`src/rtl/fp_adder.sv`:
```
// fp_adder: IEEE-754 single-precision adder, one-cycle registered result.
// Define FP_ADDER_RNE_EN for round-to-nearest-even; default is truncate.
module fp_adder (
    input  logic        clk,
    input  logic        rst_n,
    input  logic        in_valid,
    input  logic [31:0] src1,
    input  logic [31:0] src2,
    output logic        out_valid,
    output logic [31:0] out
);

`ifdef FP_ADDER_RNE_EN
    localparam logic RNE = 1'b1;
`else
    localparam logic RNE = 1'b0;
`endif

    localparam logic [31:0] QNAN = 32'h7FC0_0000;

    function automatic logic [4:0] lzc27(input logic [26:0] v);
        logic found;
        lzc27 = 5'd0;
        found = 1'b0;
        for (int i = 26; i >= 0; i--) begin
            if (!found) begin
                if (v[i]) found = 1'b1;
                else      lzc27 = lzc27 + 5'd1;
            end
        end
    endfunction

    logic        sa, sb;
    logic [7:0]  ea, eb;
    logic [22:0] fa, fb;
    logic        a_nan, b_nan, a_inf, b_inf, a_zero, b_zero;
    logic        swap;

    assign sa = src1[31];
    assign sb = src2[31];
    assign ea = src1[30:23];
    assign eb = src2[30:23];
    assign fa = src1[22:0];
    assign fb = src2[22:0];

    assign a_nan  = (&ea) & (|fa);
    assign b_nan  = (&eb) & (|fb);
    assign a_inf  = (&ea) & ~(|fa);
    assign b_inf  = (&eb) & ~(|fb);
    assign a_zero = (ea == 8'd0);
    assign b_zero = (eb == 8'd0);

    // Raw exponent:fraction compare orders finite normal magnitudes.
    assign swap = src2[30:0] > src1[30:0];

    logic        big_s;
    logic [7:0]  big_e, sml_e, diff;
    logic [23:0] big_m, sml_m;
    logic [53:0] wide;
    logic [26:0] big_x, sml_x, norm;
    logic [27:0] sum;
    logic [4:0]  lz;
    logic [9:0]  exp_n, exp_r;
    logic        rnd_up;
    logic [24:0] rmant;
    logic [22:0] frac;
    logic [31:0] res;
    logic [31:0] out_d, out_q;
    logic        vld_d, vld_q;

    // Align, add/subtract, normalize, round and select specials.
    always_comb begin
        big_s = swap ? sb : sa;
        big_e = swap ? eb : ea;
        sml_e = swap ? ea : eb;
        big_m = swap ? {1'b1, fb} : {1'b1, fa};
        sml_m = swap ? {1'b1, fa} : {1'b1, fb};
        diff  = big_e - sml_e;
        wide  = {sml_m, 3'b000, 27'd0} >> diff;
        if (diff >= 8'd26) sml_x = 27'd1;
        else sml_x = {wide[53:28], wide[27] | (|wide[26:0])};
        big_x = {big_m, 3'b000};
        if (sa == sb) sum = {1'b0, big_x} + {1'b0, sml_x};
        else          sum = {1'b0, big_x} - {1'b0, sml_x};
        lz = lzc27(sum[26:0]);
        if (sum[27]) begin
            norm  = {sum[27:2], sum[1] | sum[0]};
            exp_n = {2'b00, big_e} + 10'd1;
        end else begin
            norm  = sum[26:0] << lz;
            exp_n = {2'b00, big_e} - {5'd0, lz};
        end
        rnd_up = RNE & norm[2] & (norm[1] | norm[0] | norm[3]);
        rmant  = {1'b0, norm[26:3]} + {24'd0, rnd_up};
        exp_r  = exp_n + {9'd0, rmant[24]};
        frac   = rmant[24] ? rmant[23:1] : rmant[22:0];

        if (a_nan || b_nan || (a_inf && b_inf && (sa != sb)))
            res = QNAN;
        else if (a_inf)
            res = src1;
        else if (b_inf)
            res = src2;
        else if (a_zero && b_zero)
            res = {sa & sb, 31'd0};
        else if (a_zero)
            res = src2;
        else if (b_zero)
            res = src1;
        else if (sum == 28'd0)
            res = 32'd0;
        else if (exp_n[9] || (exp_n == 10'd0))
            res = {big_s, 31'd0};
        else if (exp_r >= 10'd255)
            res = RNE ? {big_s, 8'hFF, 23'd0} : {big_s, 8'hFE, 23'h7F_FFFF};
        else
            res = {big_s, exp_r[7:0], frac};
    end

    // Capture a new sum when valid; otherwise hold data and drop valid.
    always_comb begin
        out_d = in_valid ? res : out_q;
        vld_d = in_valid;
    end

    // Output register with asynchronous clear.
    always_ff @(posedge clk or negedge rst_n) begin
        if (!rst_n) begin
            out_q <= 32'd0;
            vld_q <= 1'b0;
        end else begin
            out_q <= out_d;
            vld_q <= vld_d;
        end
    end

    assign out       = out_q;
    assign out_valid = vld_q;

endmodule

```
`config.mk`:
```
export PLATFORM = asap7
export DESIGN_NAME = fp_adder
export DESIGN_NICKNAME = d
export VERILOG_FILES = /design/src/rtl/fp_adder.sv
export SDC_FILE = /design/constraint.sdc
export NUM_CORES = 1
export LEC_CHECK = 0
export ABC_CLOCK_PERIOD_IN_PS = 1390
export BUFFER_PORTS_ARGS = -buffer_cell BUFx2_ASAP7_75t_R
export CAP_MARGIN = 15
export CORE_AREA = 1.5 1.5 24.9 25.1
export CORNER = TC
export CTS_CLUSTER_DIAMETER = 5
export DETAILED_ROUTE_END_ITERATION = 10
export DIE_AREA = 0 0 26.4 26.6
export SYNTH_ARGS = -nofsm -noshare
export SYNTH_HDL_FRONTEND = slang
export SYNTH_SLANG_ARGS = --single-unit
```
`constraint.sdc`:
```
# times in ps, capacitances in fF
create_clock -name clk -period 1390 [get_ports clk]
set_input_delay 139 -clock clk [delete_from_list [all_inputs] [get_ports clk]]
set_output_delay 139 -clock clk [all_outputs]
set_load 3 [all_outputs]
```
==> key figures, run 1 <==
Logic synthesis
  – Area leader, netlist: AO21x1
  – Synth Cell Area: 216 um^2
  – Synth Register Bits: 33
  – Synth top cells by count: AO21x1, AND2x2, AND3x1
  – Ys async rst share: 100%
  – Count of yosys warnings during synthesis: 1
  – Mapped Cells: 2013
  – Syn Area/Cell: 0.107 um^2
  – Yosys top cell area share: 9.15%
  – Count of cell types in the netlist: 51
  – Seq/Total Area, Yosys: 5.79%
  – Synth top area cells: AO21x1, AND2x2, OA21x2
  – Top FF cell, synth: DFFASRHQNx1
  – Most common cell in the synthesized netlist: AO21x1

Place
  – Placed Instances: 2616
  – Placed inst area: 259 um^2
  – GPL Wtd Cong: 0.653
  – Port bufs: 99
  – Hpwl dp: 6500 um

Finish
  – Filler cells: 2956
  – Final instance area: 267 um^2
  – Area growth, synth to finish: 23.6%
  – Share of cells above drive strength 1: 54.3%
  – Post-layout nets: 2555
  – # diodes: 0
  – Fin cells: 2659

Floorplan
  – Die span in x: 26.4 um
  – I/O pin count: 100
  – Num rows: 86
  – Core box area: 543 um^2
  – Die footprint: 702 um^2
  – Die height: 26.6 um
  – Initial Util: 39.8%

Hold path
  – WHS Path Cells: 1
  – Min-delay worst type: flop to flop

Status
  – Status: finished with violations
  – Violated checks: setup timing

Clocking
  – CTS Buf Count: 5
  – Clock Tree Buf Depth: 2
  – H-tree depth: 2
  – Clk Latency, worst-skew pair: 47 ps
  – CTS sink count: 33
  – Clock transition at path regs: 15 ps
  – Root Buffer: BUFx8
  – CTS tree: built
  – Cts hold-fix bufs: 0

Worst setup path
  – Worst path required time: 1432 ps
  – Worst stage delay on the critical path: 46 ps
  – Critical-path top delay cell: OR4x1
  – Critical path class: input pin to flop
  – Worst-path maximum fanout: 14
  – Crit start category: input pin
  – R2R depth: 3
  – Nature of the critical path endpoint: flop
  – Worst Path Arrival: 1449 ps

Power and ir drop
  – Design Power: 0.000662 W
  – Power density cells: 2480 mW/mm^2
  – Static leakage: 255 nW
  – Max IR drop VDD: 0.661 mV

Timing
  – Fin. Hold Viols: 0
  – Tcrit/Tclk final: 101%
  – Tmin final: 1407 ps
  – Final setup violation count: 20
  – Clock skew: 0 ps
  – Final Max Tran Viols: 0
  – Measured slew at the worst slew-check pin: 241 ps
  – Slew Limit Headroom: 24.6%
  – Max Clk Rate: 0.711 GHz
  – Final worst slack: -17.2 ps
  – Setup TNS Final: -239 ps
  – RSZ-0062 raised after global routing: true

Route
  – Total number of vias: 23500
  – Routed wire length per instance: 2.98 um
  – DRT Pass-1 Iters: 4
  – Drt initial violations: 705
  – Via-per-instance ratio: 8.83
  – WL final: 7910 um
  – Residual DRC count: 0
  – Final ANT Viol Nets: 0

Global route
  – GRT M4 Usage: 4.10%
  – First-pass GRT wire length: 11400 um
  – Congestion Overflow GR: 0
  – Largest net degree at the start of global routing: 47
  – M3 Use GR: 26.1%
  – M2 track demand over resource: 29.4%
  – Gr busiest metal: M2
  – Total GRT Usage: 12.8%
  – Vias in the first global route: 19800

Job
  – Max-cap violation count: 0
worst paths after layout:
kind                                from       to  slack, ps
max in group asynchronous          rst_n   out[3]       1243
worst max register to register    out[6]   out[6]       1234
min in group asynchronous          rst_n  out[30]        117
worst min register to register   out[28]  out[28]         59
worst min-delay path             out[28]  out[28]         59
worst max-delay path            src1[14]  out[10]        -17
per-layer routing:
| layer | wire length, um | share of wire (%) |
|---|---|---|
| M7 | 0 | 0 |
| M4 | 1290 | 16 |
| M6 | 6 | 0.076 |
| M2 | 2620 | 33 |
| M3 | 3760 | 48 |
| M5 | 234 | 3.0 |
cell type report:
class	instances	area (um^2)	share of cell area, %
Tap cell	172	5.02	1.88
Sequential cell	33	12.5	4.68
Multi-Input combinational cell	1701	187	70.0
Clock inverter	1	0.0729	0.0273
Inverter	113	4.99	1.87
Clock buffer	7	1.12	0.420
Tie cell	33	1.44	0.540
Timing Repair Buffer	599	55.1	20.6
cell usage in the layout, fill, tap and decap left out, types with 33 or more instances in the layout:
cell type / count
OR4x1: 62
OR2x2: 66
OA211x2: 96
BUFx2: 90
XNOR2x2: 63
OR3x1: 95
BUFx3: 453
AND2x2: 188
OA21x2: 160
AO221x1: 56
OAI21x1: 34
AND3x1: 162
AO21x1: 215
NOR2x1: 41
INVx1: 112
NAND2x1: 74
AOI21x1: 59
TIEHIx1: 33
BUFx6f: 42
DFFASRHQNx1: 33
repair_timing:
| item | in CTS | in global routing |
|---|---|---|
| setup endpoints to repair | 24 | 28 |
| gates cloned | 4 | 4 |
| pin swaps | 47 | 24 |
| setup buffers | 22 | 6 |
| resized for setup | 63 | 25 |
worst max-delay path: cells and delay by family:
kind	cells	cell delay (ps)
AO/OA/AOI/OAI	17	571
buffers and inverters	4	86
AND/OR/NAND/NOR	13	440
XOR/XNOR	3	108
adder cells (fa/ha/maj)	3	89
sequential cells by signal (all words and copies together), names as in the netlist:
signal     count
out_valid      1
out           32
metrics by stage:
stage	setup WS (ps)	hold WS, ps	utilization, %
6_report	-17.2	59.0	49.2
5_1_grt	-36.3	59.5	49.2
4_1_cts	-2.07	58.5	48.9
3_5_place_dp	-68.4	58.7	47.7
3_3_place_gp	-60.3	58.2	47.7
2_1_floorplan	-78.5	55.3	-
where the power goes:
| group | internal [W] | leakage (nW) | switching [W] | total, W |
|---|---|---|---|---|
| clock network | 0.0000156 | 1.58 | 0.0000106 | 0.0000262 |
| registers | 0.0000383 | 5.75 | 0.00000270 | 0.0000410 |
| logic | 0.000305 | 248 | 0.000289 | 0.000594 |
cell families (layout without fill, tap and decap cells):
| logic type | after synthesis | in the layout | share of synthesized area [%] |
|---|---|---|---|
| AO/OA/AOI/OAI | 796 | 798 | 43.7 |
| AND/OR/NAND/NOR | 784 | 784 | 33.6 |
| buffers and inverters | 280 | 720 | 8.45 |
| XOR/XNOR | 87 | 87 | 6.46 |
| flip-flops | 33 | 33 | 5.79 |
| adder cells (fa/ha/maj) | 32 | 32 | 2.01 |
| other | 1 | 33 | 0.0202 |
Power figures use the tool's default switching activity.
==> run 2: changes to the inputs <==
--- a/config.mk
+++ b/config.mk
@@ -13,6 +13,7 @@
 export CTS_CLUSTER_DIAMETER = 5
 export DETAILED_ROUTE_END_ITERATION = 10
 export DIE_AREA = 0 0 26.4 26.6
+export GPL_TIMING_DRIVEN = 0
 export SYNTH_ARGS = -nofsm -noshare
 export SYNTH_HDL_FRONTEND = slang
 export SYNTH_SLANG_ARGS = --single-unit
==> run 2 against run 1 <==
Against the previous run: the run still ends with setup timing unresolved; total power shrank 10%; worst hold slack improved by 1.0 ps; design area fell by 8.6%; via count down 3.5%; global-route usage is 0.37 points higher; cell count shrank 10%; setup slack worse by 56 ps; fmax shrank 3.8%; first-iteration DRC count down 6.0%; clock power grew 2%; critical path type unchanged; largest power group unchanged.
==> key figures, run 2 (synthesized netlist as in run 1, its figures left out) <==
Worst setup path
  – Critical path class: input pin to flop
  – Worst stage delay on the critical path: 55 ps
  – Worst Path Arrival: 1507 ps
  – Worst path required time: 1433 ps
  – Crit start category: input pin
  – Worst-path maximum fanout: 8
  – Critical-path top delay cell: AO222x2
  – Crit Reg-Reg Endpoint: out[4]
  – R2r startpoint: out[4]
  – Nature of the critical path endpoint: flop
  – CP dominant cell by count: OA211x2
  – R2r setup slk: 1236 ps
  – R2R depth: 3

Global route
  – Largest net degree at the start of global routing: 34
  – First-pass GRT wire length: 11500 um
  – Congestion Overflow GR: 0
  – Vias in the first global route: 19000
  – Total GRT Usage: 13.2%

Clocking
  – CTS Buf Count: 5
  – Root Buffer: BUFx8
  – Clock transition at path regs: 16 ps
  – CTS tree: built
  – Clock Tree Buf Depth: 2
  – Clk Latency, worst-skew pair: 48 ps
  – H-tree depth: 2
  – Cts hold-fix bufs: 0
  – CTS sink count: 33

Hold path
  – WHS Path Cells: 1
  – Min-delay worst type: flop to flop
  – Worst Hold Launch: out[28]
  – Hold endpoint: out[28]

Status
  – Status: finished with violations
  – Violated checks: setup timing

Finish
  – Storage cell area: 12.5 um^2
  – Commonest non-fill, non-tap cell in the layout: AO21x1
  – Share of cells above drive strength 1: 49.0%
  – Post-layout nets: 2284
  – Filler cells: 2899
  – Fin cells: 2388
  – Fin util: 45.0%
  – # diodes: 0
  – Final instance area: 244 um^2
  – Largest register FFs: 32
  – Area of the multi-input gates: 187 um^2
  – Area growth, synth to finish: 12.9%
  – Commonest non-fill, non-tap cells in the layout: AO21x1, AND2x2, AND3x1

Floorplan
  – Die height: 26.6 um
  – Die footprint: 702 um^2
  – Die span in x: 26.4 um
  – Initial Util: 39.8%
  – I/O pin count: 100
  – Core box area: 543 um^2
  – Num rows: 86

Power and ir drop
  – Switching power: 0.000289 W
  – Power share of the sequential group: 6.9%
  – Power density cells: 2430 mW/mm^2
  – Int Pwr: 0.000303 W
  – Clock power share: 4.5%
  – Max IR drop VDD: 0.633 mV
  – Comb pwr share: 88.6%
  – Switching power share of the total: 48.8%
  – Static leakage: 222 nW

Timing
  – Final setup violation count: 27
  – Fin. Hold Viols: 0
  – Final Max Tran Viols: 0
  – Measured slew at the worst slew-check pin: 153 ps
  – RSZ-0062 raised after global routing: true
  – Final worst slack: -73.3 ps
  – Max Clk Rate: 0.683 GHz
  – Tmin final: 1463 ps
  – Slew Limit Headroom: 52.3%
  – Clock skew: 0 ps
  – Tcrit/Tclk final: 105%

Route
  – Routed wire length per instance: 3.41 um
  – Via-per-instance ratio: 9.49
  – DRT Pass-1 Iters: 6
  – Final ANT Viol Nets: 0
  – WL final: 8150 um
  – Drt initial violations: 663
  – Residual DRC count: 0
  – Total number of vias: 22700

Place
  – Placed inst area: 228 um^2
  – GPL Wtd Cong: 0.655
  – Post-place setup slack: -231 ps
  – Port bufs: 70
  – Hpwl dp: 6460 um
  – Placed Instances: 2287

Job
  – Max-cap violation count: 0
==> run 2: changes by cell type in the layout (fill, tap and decap cells not counted), sizes merged <==
| cell | delta |
|---|---|
| OA31 | -1 |
| AO31 | -1 |
| BUF | -269 |
==> run 2: final cells by class <==
cell class,instances,area share [%]
Tie cell,33,0.591
Sequential cell,33,5.13
Clock inverter,1,0.0299
Buffer,161,6.79
Multi-Input combinational cell,1699,76.4
Clock buffer,7,0.460
Timing Repair Buffer,169,6.44
Inverter,113,2.07
Tap cell,172,2.05
==> run 2: worst max-delay path, delay by kind of cell <==
family	cells	cell delay, ps
AOI/OAI and AO/OA	22	705
and+or+nand+nor	8	268
buffers and inverters	7	178
xor gates and xnor gates	3	110
adders and majority gates	3	91
==> run 2: how the worst max path moves through the flow <==
stage,end,start,cells past startpoint
2_1_floorplan,out[25],src1[24],44
3_3_place_gp,out[25],src1[26],43
3_5_place_dp,out[26],src1[26],43
4_1_cts,out[26],src2[26],44
5_1_grt,out[25],src2[17],43
6_report,out[25],src2[17],43
==> run 2: metal layers <==
layer	routed length [um]	GRT usage [%]
M7	0	0
M6	5	0
M5	350	3.27
M4	1240	4.57
M3	3860	26.8
M2	2690	29.1
==> run 2: stage by stage <==
stage / TNS (ps) / total power (W) / hold slack [ps]
2_1_floorplan: -1657 / 0.000445 / 55.3
3_3_place_gp: -6211 / 0.000525 / 58.7
3_5_place_dp: -6268 / 0.000527 / 59.2
4_1_cts: -1429 / 0.000578 / 59.4
5_1_grt: -2125 / 0.000607 / 60.7
6_report: -1713 / 0.000593 / 60.0
==> run 2: power groups by stage <==
stage / Combinational, W / Clock (W) / Sequential [W]
global placement: 0.000483 / 0 / 0.0000415
global route: 0.000538 / 0.0000276 / 0.0000415
floorplan: 0.000403 / 0 / 0.0000413
detailed placement: 0.000485 / 0 / 0.0000416
CTS: 0.000511 / 0.0000264 / 0.0000411
finish: 0.000525 / 0.0000266 / 0.0000410
==> run 2: timing repair <==
item / in CTS / in global routing
setup endpoints to repair: 31 / 28
setup buffers: 73 / 22
resized for setup: 152 / 17
pin swaps: 71 / 55
gates cloned: 3 / 1
==> run 3: changes to the inputs <==
--- a/config.mk
+++ b/config.mk
@@ -14,6 +14,7 @@
 export DETAILED_ROUTE_END_ITERATION = 10
 export DIE_AREA = 0 0 26.4 26.6
 export GPL_TIMING_DRIVEN = 0
+export PLACE_DENSITY_LB_ADDON = 0.2
 export SYNTH_ARGS = -nofsm -noshare
 export SYNTH_HDL_FRONTEND = slang
 export SYNTH_SLANG_ARGS = --single-unit
==> run 3 against run 2 <==
Against the previous run: the flow still finishes with violations (setup timing); global-route usage rose by 0.21 points; wire length rose by 2.0%; count of clock-buffer cells in the layout fell by 1; clock power fell by 2%; sequential cell count did not move; fmax rose by 0.92%; critical path depth fell by 1; setup slack improved by 13 ps; sequential share of layout area fell by 0.13 points; worst hold slack got worse by 0.14 ps; first-iteration DRC count rose by 0.30%; non-clock buffer count rose by 45; critical path type unchanged.
==> key figures, run 3 (synthesized netlist as in run 1, its figures left out) <==
Timing
  – Clock skew: 0 ps
  – Final Max Tran Viols: 0
  – RSZ-0062 raised after global routing: true
  – Max Clk Rate: 0.690 GHz
  – Final worst slack: -60.1 ps
  – Tcrit/Tclk final: 104%
  – Fin. Hold Viols: 0
  – Final setup violation count: 27
  – Setup TNS Final: -1375 ps
  – Measured slew at the worst slew-check pin: 164 ps
  – Tmin final: 1450 ps
  – Slew Limit Headroom: 48.6%

Job
  – Max-cap violation count: 0

Worst setup path
  – CP Depth: 42
  – Crit start category: input pin
  – CP top delay family: compound AO/OA/AOI/OAI gates
  – Buf+Inv Stages, Crit Path: 6
  – Worst Path Arrival: 1492 ps
  – Worst path required time: 1432 ps
  – Crit Reg-Reg Endpoint: out[4]
  – CP dominant cell by count: OA211x2
  – Critical path class: input pin to flop
  – R2R depth: 3
  – Critical-path top delay cell: OR4x1
  – Nature of the critical path endpoint: flop
  – Worst stage delay on the critical path: 51 ps
  – R2r setup slk: 1237 ps
  – R2r startpoint: out[4]
  – Worst-path maximum fanout: 7

Route
  – Drt initial violations: 665
  – Final ANT Viol Nets: 0
  – Via-per-instance ratio: 9.40
  – DRT Pass-1 Iters: 5
  – Residual DRC count: 0
  – Routed wire length per instance: 3.42 um
  – WL final: 8310 um
  – Total number of vias: 22800

Power and ir drop
  – Max IR drop VDD: 0.665 mV
  – Static leakage: 233 nW
  – Power density cells: 2440 mW/mm^2
  – Design Power: 0.000611 W

Place
  – GPL Wtd Cong: 0.644
  – Hpwl dp: 6510 um
  – Placed inst area: 228 um^2
  – Port bufs: 70
  – Post-place setup slack: -236 ps

Hold path
  – Worst Hold Launch: out[28]
  – Min-delay worst type: flop to flop
  – Hold endpoint: out[28]
  – WHS Path Cells: 1

Global route
  – Total GRT Usage: 13.4%
  – Congestion Overflow GR: 0
  – Vias in the first global route: 19200
  – First-pass GRT wire length: 11700 um
  – Largest net degree at the start of global routing: 34

Finish
  – Share of cells above drive strength 1: 50.1%
  – Post-layout nets: 2329
  – Largest register FFs: 32
  – # diodes: 0
  – Fin util: 46.1%
  – Final instance area: 250 um^2
  – Area growth, synth to finish: 15.9%
  – Commonest non-fill, non-tap cells in the layout: AO21x1, AND2x2, AND3x1
  – Commonest non-fill, non-tap cell in the layout: AO21x1

Status
  – Violated checks: setup timing
  – Status: finished with violations

Floorplan
  – Die footprint: 702 um^2
  – Die span in x: 26.4 um
  – I/O pin count: 100
  – Initial Util: 39.8%
  – Core box area: 543 um^2
  – Num rows: 86
  – Die height: 26.6 um

Clocking
  – Clock transition at path regs: 15 ps
  – Cts hold-fix bufs: 0
  – CTS Buf Count: 5
  – CTS tree: built
  – Clock Tree Buf Depth: 2
  – CTS sink count: 33
  – Clk Latency, worst-skew pair: 48 ps
  – Root Buffer: BUFx8
  – H-tree depth: 2
run 3: worst max path at each step:
stage             start  slack, ps       to
2_1_floorplan  src1[24]        -78  out[25]
3_5_place_dp   src1[26]       -236  out[25]
5_1_grt        src1[14]        -79  out[18]
4_1_cts        src2[26]        -50  out[26]
3_3_place_gp   src1[26]       -236  out[25]
6_report       src2[14]        -60  out[26]
run 3: area by class of cell:
class	instances	area [um^2]
Fill cell	2900	292
Clock buffer	6	1.08
Multi-Input combinational cell	1699	187
Timing Repair Buffer	216	20.3
Inverter	113	5.09
Buffer	159	18.0
Sequential cell	33	12.5
Tap cell	172	5.02
Tie cell	33	1.44
run 3: worst register-to-register path, stage by stage (launching register included):
cell and delay, ps:
DFFASRHQNx1 55, INVx1 25, AO221x1 37, OA21x2 21
run 3: repair_timing:
action,4_1_cts,5_1_grt
setup buffers,101,40
gates cloned,3,3
setup endpoints to repair,31,30
pin swaps,120,87
resized for setup,181,35
run 3: stage by stage:
step | hold WS, ps | instances
2_1_floorplan | 55.3 | 2045
5_1_grt | 60.5 | 2431
4_1_cts | 59.2 | 2392
6_report | 59.9 | 2431
3_3_place_gp | 58.6 | 2287
3_5_place_dp | 58.3 | 2287
run 3: per-layer routing:
layer	routed length, um	up-vias	global-route usage (%)
M7	0	-	0
M6	8	0	0
M5	329	14	3.25
M4	1240	296	4.35
M3	3960	2185	27.1
M2	2770	12300	30.0
M1	-	8029	-
run 3: power by group:
part	switching, W	leakage [nW]	internal, W
Sequential	0.00000271	5.75	0.0000383
Combinational	0.000281	225	0.000263
Clock	0.0000107	1.50	0.0000153
Total	0.000294	233	0.000317
